<file path="src/rtl/exe_pkg.sv">
// Shared constants for the RV32 execute stage: widths, opcode/funct codes,
// divider state encoding and a two's-complement helper.
package exe_pkg;

  localparam int RDATA_WIDTH = 32;
  localparam int DATA_WIDTH  = 32;
  localparam int RADDR_WIDTH = 5;

  localparam logic [6:0] OPC_OP        = 7'b0110011;
  localparam logic [6:0] OPC_OP_IMM    = 7'b0010011;
  localparam logic [6:0] FUNCT7_MULDIV = 7'b0000001;

  localparam logic [2:0] F3_ADD_SUB = 3'b000;
  localparam logic [2:0] F3_SLL     = 3'b001;
  localparam logic [2:0] F3_SLT     = 3'b010;
  localparam logic [2:0] F3_SLTU    = 3'b011;
  localparam logic [2:0] F3_XOR     = 3'b100;
  localparam logic [2:0] F3_SRL_SRA = 3'b101;
  localparam logic [2:0] F3_OR      = 3'b110;
  localparam logic [2:0] F3_AND     = 3'b111;

  localparam logic [2:0] F3_MUL    = 3'b000;
  localparam logic [2:0] F3_MULH   = 3'b001;
  localparam logic [2:0] F3_MULHSU = 3'b010;
  localparam logic [2:0] F3_MULHU  = 3'b011;
  localparam logic [2:0] F3_DIV    = 3'b100;
  localparam logic [2:0] F3_DIVU   = 3'b101;
  localparam logic [2:0] F3_REM    = 3'b110;
  localparam logic [2:0] F3_REMU   = 3'b111;

  typedef enum logic [1:0] {
    DIV_IDLE = 2'b00,
    DIV_BUSY = 2'b01,
    DIV_DONE = 2'b10
  } div_state_e;

  function automatic logic [RDATA_WIDTH-1:0] negate_if(input logic [RDATA_WIDTH-1:0] v,
                                                       input logic neg);
    if (neg) begin
      return ~v + RDATA_WIDTH'(1);
    end else begin
      return v;
    end
  endfunction

endpackage

</file>
<file path="src/rtl/exe_div.sv">
// Iterative restoring divider: works on magnitudes, one quotient bit per cycle,
// sign fix-up applied on the DONE-state result.
module exe_div
  import exe_pkg::*;
#(
  parameter int DIV_STEPS = RDATA_WIDTH
) (
  input  logic                   clk_i,
  input  logic                   rst_i,
  input  logic                   start_i,
  input  logic [RDATA_WIDTH-1:0] op1_i,
  input  logic [RDATA_WIDTH-1:0] op2_i,
  input  logic [2:0]             funct3_i,
  input  logic                   flush_i,
  output logic                   busy_o,
  output logic                   done_o,
  output logic [RDATA_WIDTH-1:0] result_o
);

  localparam int CNT_W = $clog2(DIV_STEPS);
  localparam logic [CNT_W-1:0] LAST_STEP = CNT_W'(DIV_STEPS - 1);

  div_state_e             state_q, state_d;
  logic [CNT_W-1:0]       cnt_q, cnt_d;
  logic [RDATA_WIDTH-1:0] quo_q, quo_d, rem_q, rem_d, dvsr_q, dvsr_d;
  logic                   q_neg_q, q_neg_d, r_neg_q, r_neg_d, rem_sel_q, rem_sel_d;
  logic                   is_signed;
  logic [RDATA_WIDTH:0]   rem_shift, trial;

  // Next-state, datapath step and operand capture.
  always_comb begin
    state_d   = state_q;
    cnt_d     = cnt_q;
    quo_d     = quo_q;
    rem_d     = rem_q;
    dvsr_d    = dvsr_q;
    q_neg_d   = q_neg_q;
    r_neg_d   = r_neg_q;
    rem_sel_d = rem_sel_q;
    is_signed = (funct3_i == F3_DIV) || (funct3_i == F3_REM);
    // quo_q doubles as the dividend shift register
    rem_shift = {rem_q, quo_q[RDATA_WIDTH-1]};
    trial     = rem_shift - {1'b0, dvsr_q};
    case (state_q)
      DIV_IDLE: begin
        if (start_i) begin
          quo_d     = negate_if(op1_i, is_signed & op1_i[RDATA_WIDTH-1]);
          dvsr_d    = negate_if(op2_i, is_signed & op2_i[RDATA_WIDTH-1]);
          q_neg_d   = is_signed & (op1_i[RDATA_WIDTH-1] ^ op2_i[RDATA_WIDTH-1]);
          r_neg_d   = is_signed & op1_i[RDATA_WIDTH-1];
          rem_sel_d = (funct3_i == F3_REM) || (funct3_i == F3_REMU);
          cnt_d     = '0;
          rem_d     = '0;
          state_d   = DIV_BUSY;
        end else begin
          state_d = DIV_IDLE;
        end
      end
      DIV_BUSY: begin
        if (flush_i) begin
          state_d = DIV_IDLE;
        end else begin
          if (trial[RDATA_WIDTH]) begin
            rem_d = rem_shift[RDATA_WIDTH-1:0];
            quo_d = {quo_q[RDATA_WIDTH-2:0], 1'b0};
          end else begin
            rem_d = trial[RDATA_WIDTH-1:0];
            quo_d = {quo_q[RDATA_WIDTH-2:0], 1'b1};
          end
          cnt_d = cnt_q + CNT_W'(1);
          if (cnt_q == LAST_STEP) begin
            state_d = DIV_DONE;
          end else begin
            state_d = DIV_BUSY;
          end
        end
      end
      DIV_DONE: state_d = DIV_IDLE;
      default:  state_d = DIV_IDLE;
    endcase
  end

  // State registers.
  always_ff @(posedge clk_i) begin
    if (rst_i) begin
      state_q   <= DIV_IDLE;
      cnt_q     <= '0;
      quo_q     <= '0;
      rem_q     <= '0;
      dvsr_q    <= '0;
      q_neg_q   <= 1'b0;
      r_neg_q   <= 1'b0;
      rem_sel_q <= 1'b0;
    end else begin
      state_q   <= state_d;
      cnt_q     <= cnt_d;
      quo_q     <= quo_d;
      rem_q     <= rem_d;
      dvsr_q    <= dvsr_d;
      q_neg_q   <= q_neg_d;
      r_neg_q   <= r_neg_d;
      rem_sel_q <= rem_sel_d;
    end
  end

  assign busy_o   = (state_q == DIV_BUSY);
  assign done_o   = (state_q == DIV_DONE);
  assign result_o = rem_sel_q ? negate_if(rem_q, r_neg_q) : negate_if(quo_q, q_neg_q);

endmodule

</file>
<file path="src/rtl/exe.sv">
// RV32IM execute stage: combinational ALU and multiplier, same-cycle divide
// special cases, and the iterative divider for everything else.
module exe
  import exe_pkg::*;
#(
  parameter int DIV_STEPS = RDATA_WIDTH
) (
  input  logic                   clk_i,
  input  logic                   rst_i,
  input  logic [RDATA_WIDTH-1:0] op1_i,
  input  logic [RDATA_WIDTH-1:0] op2_i,
  input  logic [DATA_WIDTH-1:0]  inst_i,
  input  logic                   reg_we_i,
  input  logic [RADDR_WIDTH-1:0] reg_waddr_i,
  input  logic                   flush_i,
  output logic [RDATA_WIDTH-1:0] reg_wdata_o,
  output logic                   reg_we_o,
  output logic [RADDR_WIDTH-1:0] reg_waddr_o,
  output logic                   stall_req_o
);

  logic [6:0]             opcode;
  logic [2:0]             funct3;
  logic                   alt, is_m, is_div, div_rem, div_special, div_by_zero;
  logic                   div_start, div_busy, div_done, mul_sa, mul_sb;
  logic [4:0]             shamt;
  logic [RDATA_WIDTH-1:0] alu_res, mul_res, div_res, special_res, result;
  logic signed [32:0]     mul_a, mul_b;
  logic signed [65:0]     mul_p;
  logic                   unused_bits;

  assign opcode      = inst_i[6:0];
  assign funct3      = inst_i[14:12];
  assign alt         = inst_i[30];
  assign shamt       = op2_i[4:0];
  assign is_m        = (opcode == OPC_OP) && (inst_i[31:25] == FUNCT7_MULDIV);
  assign is_div      = is_m && funct3[2];
  assign div_rem     = (funct3 == F3_REM) || (funct3 == F3_REMU);
  assign div_by_zero = (op2_i == '0);
  assign div_special = div_by_zero ||
                       (((funct3 == F3_DIV) || (funct3 == F3_REM)) &&
                        (op1_i == 32'h8000_0000) && (op2_i == 32'hFFFF_FFFF));
  assign unused_bits = ^{inst_i[24:15], inst_i[11:7], mul_p[65:64]};

  // Integer ALU; opcodes other than OP/OP-IMM fall back to an add.
  always_comb begin
    alu_res = op1_i + op2_i;
    if ((opcode == OPC_OP) || (opcode == OPC_OP_IMM)) begin
      case (funct3)
        F3_ADD_SUB: begin
          if ((opcode == OPC_OP) && alt) alu_res = op1_i - op2_i;
          else                           alu_res = op1_i + op2_i;
        end
        F3_SLL:     alu_res = op1_i << shamt;
        F3_SLT:     alu_res = {31'd0, ($signed(op1_i) < $signed(op2_i))};
        F3_SLTU:    alu_res = {31'd0, (op1_i < op2_i)};
        F3_XOR:     alu_res = op1_i ^ op2_i;
        F3_SRL_SRA: begin
          if (alt) alu_res = $signed(op1_i) >>> shamt;
          else     alu_res = op1_i >> shamt;
        end
        F3_OR:      alu_res = op1_i | op2_i;
        F3_AND:     alu_res = op1_i & op2_i;
        default:    alu_res = op1_i + op2_i;
      endcase
    end else begin
      alu_res = op1_i + op2_i;
    end
  end

  // 33x33 signed multiply with per-operand sign extension chosen by funct3.
  always_comb begin
    mul_sa = 1'b0;
    mul_sb = 1'b0;
    case (funct3)
      F3_MULH:   begin mul_sa = 1'b1; mul_sb = 1'b1; end
      F3_MULHSU: mul_sa = 1'b1;
      F3_MUL, F3_MULHU: mul_sa = 1'b0;
      default:   mul_sa = 1'b0;
    endcase
    mul_a   = {mul_sa & op1_i[31], op1_i};
    mul_b   = {mul_sb & op2_i[31], op2_i};
    mul_p   = mul_a * mul_b;
    mul_res = (funct3 == F3_MUL) ? mul_p[31:0] : mul_p[63:32];
  end

  exe_div #(
    .DIV_STEPS(DIV_STEPS)
  ) u_div (
    .clk_i    (clk_i),
    .rst_i    (rst_i),
    .start_i  (div_start),
    .op1_i    (op1_i),
    .op2_i    (op2_i),
    .funct3_i (funct3),
    .flush_i  (flush_i),
    .busy_o   (div_busy),
    .done_o   (div_done),
    .result_o (div_res)
  );

  // Result select between ALU, multiplier, divide special case and divider.
  always_comb begin
    if (div_by_zero) begin
      if (div_rem) special_res = op1_i;
      else         special_res = 32'hFFFF_FFFF;
    end else begin
      if (div_rem) special_res = 32'h0000_0000;
      else         special_res = 32'h8000_0000;
    end
    result = alu_res;
    if (is_div) begin
      if (div_special) result = special_res;
      else             result = div_res;
    end else if (is_m) begin
      result = mul_res;
    end else begin
      result = alu_res;
    end
  end

  assign div_start   = is_div & ~div_special & ~div_busy & ~div_done & ~flush_i & ~rst_i;
  assign stall_req_o = div_start | (div_busy & ~rst_i);
  assign reg_we_o    = reg_we_i & ~(div_start | div_busy) & ~(div_done & flush_i);
  assign reg_wdata_o = result;
  assign reg_waddr_o = reg_waddr_i;

endmodule

</file>
<file path="config.mk">
export PLATFORM = asap7
export DESIGN_NAME = exe
export DESIGN_NICKNAME = d
export VERILOG_FILES = /design/src/rtl/exe_pkg.sv /design/src/rtl/exe_div.sv /design/src/rtl/exe.sv
export SDC_FILE = /design/constraint.sdc
export NUM_CORES = 2
export LEC_CHECK = 0
export BUFFER_PORTS_ARGS = -buffer_cell BUFx2_ASAP7_75t_R
export CAP_MARGIN = 20
export CORE_ASPECT_RATIO = 1.25
export CORE_UTILIZATION = 40
export CORNER = WC
export CTS_CLUSTER_DIAMETER = 40
export DETAILED_ROUTE_END_ITERATION = 16
export HOLD_SLACK_MARGIN = 8.0
export PLACE_DENSITY = 0.63
export SLEW_MARGIN = 20
export SYNTH_ARGS = -nofsm -noshare
export SYNTH_HDL_FRONTEND = slang
export SYNTH_HIERARCHICAL = 1
export SYNTH_MINIMUM_KEEP_SIZE = 0
export SYNTH_SLANG_ARGS = --single-unit
export TNS_END_PERCENT = 20
</file>
<file path="constraint.sdc">
# times in ps, capacitances in fF
create_clock -name clk_i -period 3510 [get_ports clk_i]
set_input_delay 702 -clock clk_i [delete_from_list [all_inputs] [get_ports clk_i]]
set_output_delay 702 -clock clk_i [all_outputs]
set_load 1 [all_outputs]
</file>
==> results.txt <==
The synthesis-to-layout area growth came out at -0.2987%. The routed length on M2 is 7.272 mm. The number of primary I/O pins came out at around 140. The vertical extent of the die is ~54 um. The cell area after synthesis is about 850 um^2. The overall fraction of global-route tracks in use came out at 0.1352. The number of clock buffers inserted by TritonCTS is 9. TritonCTS built the clock tree. The largest total area in the synthesized netlist belongs to FAx1.

The detailed placement HPWL came out at about 21 mm. The relative slew slack is 0.1976. The run finished with clean final reports. The simple-gate portion of the synthesized area came out at 0.2386. The count of final hold-check violations came out at 0. The die width is about 43 um.

Synthesis handed over a netlist of between 8000 and 9000 instances. The global-route wire length before repair came out at ~38 mm. STA puts the critical path data required time at approximately 2800 ps.

The clock network latency to the later pin of the worst-skew pair is between 70 and 80 ps. The maximum count of clock buffers along a single path came out at 2. The period utilization is 0.9565.

The clock skew after layout is 8.444 ps. Of the post-synthesis cell area, the dominant cell type holds 0.2456. A synthesized cell averages roughly 0.10 um^2. The adder and majority cell fraction of the synthesized area is 0.2769.

Synthesis instantiated 45 different standard cells from the library. The overflow left after global routing came out at 0. The initialized floorplan defines 190 standard-cell rows. The via count of the first global-routing pass came out at 62700.

The post-cts hold buffer count is 0. In this run, the number of DRC markers left after iteration 0 of detailed routing was 1739. The diode insertion count for antenna repair came out at 0. The maximum frequency from static timing analysis came out at between 200 and 300 MHz. The count of port buffers added during placement is roughly 120. The maximum level of the CTS H-tree came out at 3. The antenna violation net count after detailed routing came out at 0. Data on the critical path arrives at its endpoint at 2655 ps. The proportion of synthesized chip area in sequential cells is 0.03639.

By instance count, the cell type seen most on the critical path is FAx1. The tree built by TritonCTS fans out to roughly 110 sinks. The fraction of registers with async set or reset after synthesis is 0. The yosys synthesis warning count is 33. By area the synthesized netlist is led by FAx1 (25%), AND2x2 (12%), INVx1 (10%). The time the worst path needs with I/O delays and setup came out at 3357 ps. In the final layout, the share of cells above drive strength 1 is 0.3644. The largest fanout of any net on the critical path came out at 20.

The worst hold path belongs to the class flip-flop to flip-flop. The setup path with the least slack is of type input port to primary output. The synthesized-area fraction occupied by xor and xnor cells is 0.1279.

The delay contributed by the slowest stage of the critical path came out at around 140 ps. The final-stage net count came out at between 8000 and 9000. The number of remaining DRC errors came out at 0. Clock-pin slew was measured on the worst setup and hold paths at 21 ps. Setup repair after global routing left no endpoint under its margin. The worst setup path is launched from an input port. The fraction of the mapped netlist area in compound gates was 0.1700.

The count of vias placed by the detailed router came out at roughly 67000. The library cell used as clock root buffer is BUFx16f. The final-report setup violation count came out at 0.

The flip-flop and latch count after synthesis came out at about 110. The number of slew-limit violations in the final report came out at 0. The worst-margin pin slew came out at 256.8 ps. The main combinational cell family by area after synthesis is adder cells.

The detailed-router iteration count before antenna repair is 5. After detailed routing, no signal wire sits above M7. The floorplan core area is about 0.0021 mm^2. The number of nets in the synthesized netlist is ~9200.

At the end of routability-driven placement, the weighted congestion stood at between 0.6 and 0.7. The total die area is between 0.002 and 0.0025 mm^2. On the critical path, the stage with the largest delay is an instance of FAx1. The worst setup path is captured at a primary output. In the final timing run, aggregate negative setup slack is 0 ps. The largest net degree at the start of global routing is just over 80.

The buffers inserted during post-CTS setup optimization is 0. The count of instances resized after the clock tree is built is 0. Wire segments on M3 add up to between 10 and 15 mm in the final route. After detailed routing, the number of vias per cell comes to 8.028. The initial standard-cell utilization of the core came out at 0.4024. The routed length per instance is ~3.2 um. The M4 wirelength from detailed routing is about 3.6 mm. Among all flip-flop cells after synthesis, the most frequent one is DFFHQNx1. The final wirelength is around 26 mm. The max-capacitance violation count came out at 0.
registers in the layout, indices dropped and copies added, names as in the netlist:
name / flops
u_div/state_q: 2
u_div/cnt_q: 5
u_div/q_neg_q: 1
u_div/dvsr_q: 32
u_div/rem_sel_q: 1
u_div/rem_q: 32
u_div/quo_q: 32
u_div/r_neg_q: 1
cell usage in the layout, fill, tap and decap left out, types with 15 or more instances in the layout:
| cell type | synthesis | routed |
|---|---|---|
| XNOR2x2 | 456 | 456 |
| FAx1 | 1022 | 1022 |
| AND3x1 | 159 | 159 |
| AO221x1 | 100 | 100 |
| OAI22x1 | 17 | 17 |
| AO32x1 | 61 | 61 |
| AO22x1 | 30 | 30 |
| AOI211x1 | 24 | 24 |
| NOR2x1 | 247 | 247 |
| OA22x2 | 15 | 15 |
| MAJx2 | 203 | 203 |
| BUFx3 | 3 | 25 |
| NAND2x1 | 408 | 408 |
| OAI21x1 | 95 | 95 |
| AND2x2 | 1133 | 1133 |
| AND4x1 | 27 | 27 |
| OA211x2 | 142 | 142 |
| DFFHQNx1 | 106 | 104 |
| XOR2x2 | 217 | 217 |
| BUFx2 | 581 | 207 |
| BUFx5 | 0 | 26 |
| INVx1 | 1935 | 1925 |
| OR4x1 | 27 | 27 |
| AO21x1 | 465 | 464 |
| AOI21x1 | 70 | 70 |
| OR3x1 | 135 | 135 |
| OR5x1 | 18 | 18 |
| OR2x2 | 118 | 118 |
| OA21x2 | 219 | 219 |
through the flow:
| step | area [um^2] | hold slack, ps | util | instances | worst slack, ps |
|---|---|---|---|---|---|
| finish | 846.9 | 101.6 | 0.4012 | 8294 | 152.6 |
| global route | 846.9 | 104.1 | 0.4012 | 8294 | 90.86 |
| CTS | 846.6 | 101.3 | 0.4010 | 8292 | 173.2 |
| detailed placement | 842.8 | 100.2 | 0.3993 | 8276 | 177.7 |
| global placement | 841.9 | 100.3 | 0.3989 | 8272 | 183.1 |
| floorplan | 849.5 | 94.67 | - | 8117 | 142.6 |
routing by layer:
layer  vias up  track usage
M7           -    0.0009058
M6           8   0.00002673
M5          29      0.04034
M4         641      0.04245
M3        5368       0.3050
M2       38710       0.2648
M1       21830            -
synth_stat cells (159+ instances only):
master	number
BUFx2	581
FAx1	1022
OA21x2	219
INVx1	1935
XOR2x2	217
NOR2x1	247
MAJx2	203
XNOR2x2	456
AND2x2	1133
NAND2x1	408
AND3x1	159
AO21x1	465
final timing paths:
path,start,depth (start not counted),slack (ps),endpoint
min,u_div/quo_q[19],1,102,u_div/quo_q[19]
min reg2reg,u_div/quo_q[19],1,102,u_div/quo_q[19]
max reg2reg,u_div/rem_q[0],12,2609,u_div/rem_q[0]
max,inst_i[14],31,153,reg_wdata_o[25]
critical path: cells and delay by family:
| kind | cells | cell delay (ps) |
|---|---|---|
| adder cells (fa/ha/maj) | 5 | 475 |
| AND/OR/NAND/NOR | 6 | 325 |
| XOR/XNOR | 5 | 383 |
| buffers and inverters | 8 | 448 |
| AO/OA/AOI/OAI | 7 | 298 |
layout make-up:
cell class	instances	area, um^2
Clock buffer	10	2.960
Clock inverter	6	0.8165
Fill cell	10880	1264
Inverter	1935	84.80
Multi-Input combinational cell	5490	691.0
Sequential cell	106	30.94
Tap cell	476	13.88
Timing Repair Buffer	271	22.51
cells by family after synthesis:
family | count (synthesis)
AO/OA/AOI/OAI | 1297
adder cells (fa/ha/maj) | 1225
flip-flops | 106
AND/OR/NAND/NOR | 2291
buffers and inverters | 2521
XOR/XNOR | 677
Power is not shown: default switching activity piles up to over one toggle a cycle in this logic, so the estimate is an artifact.
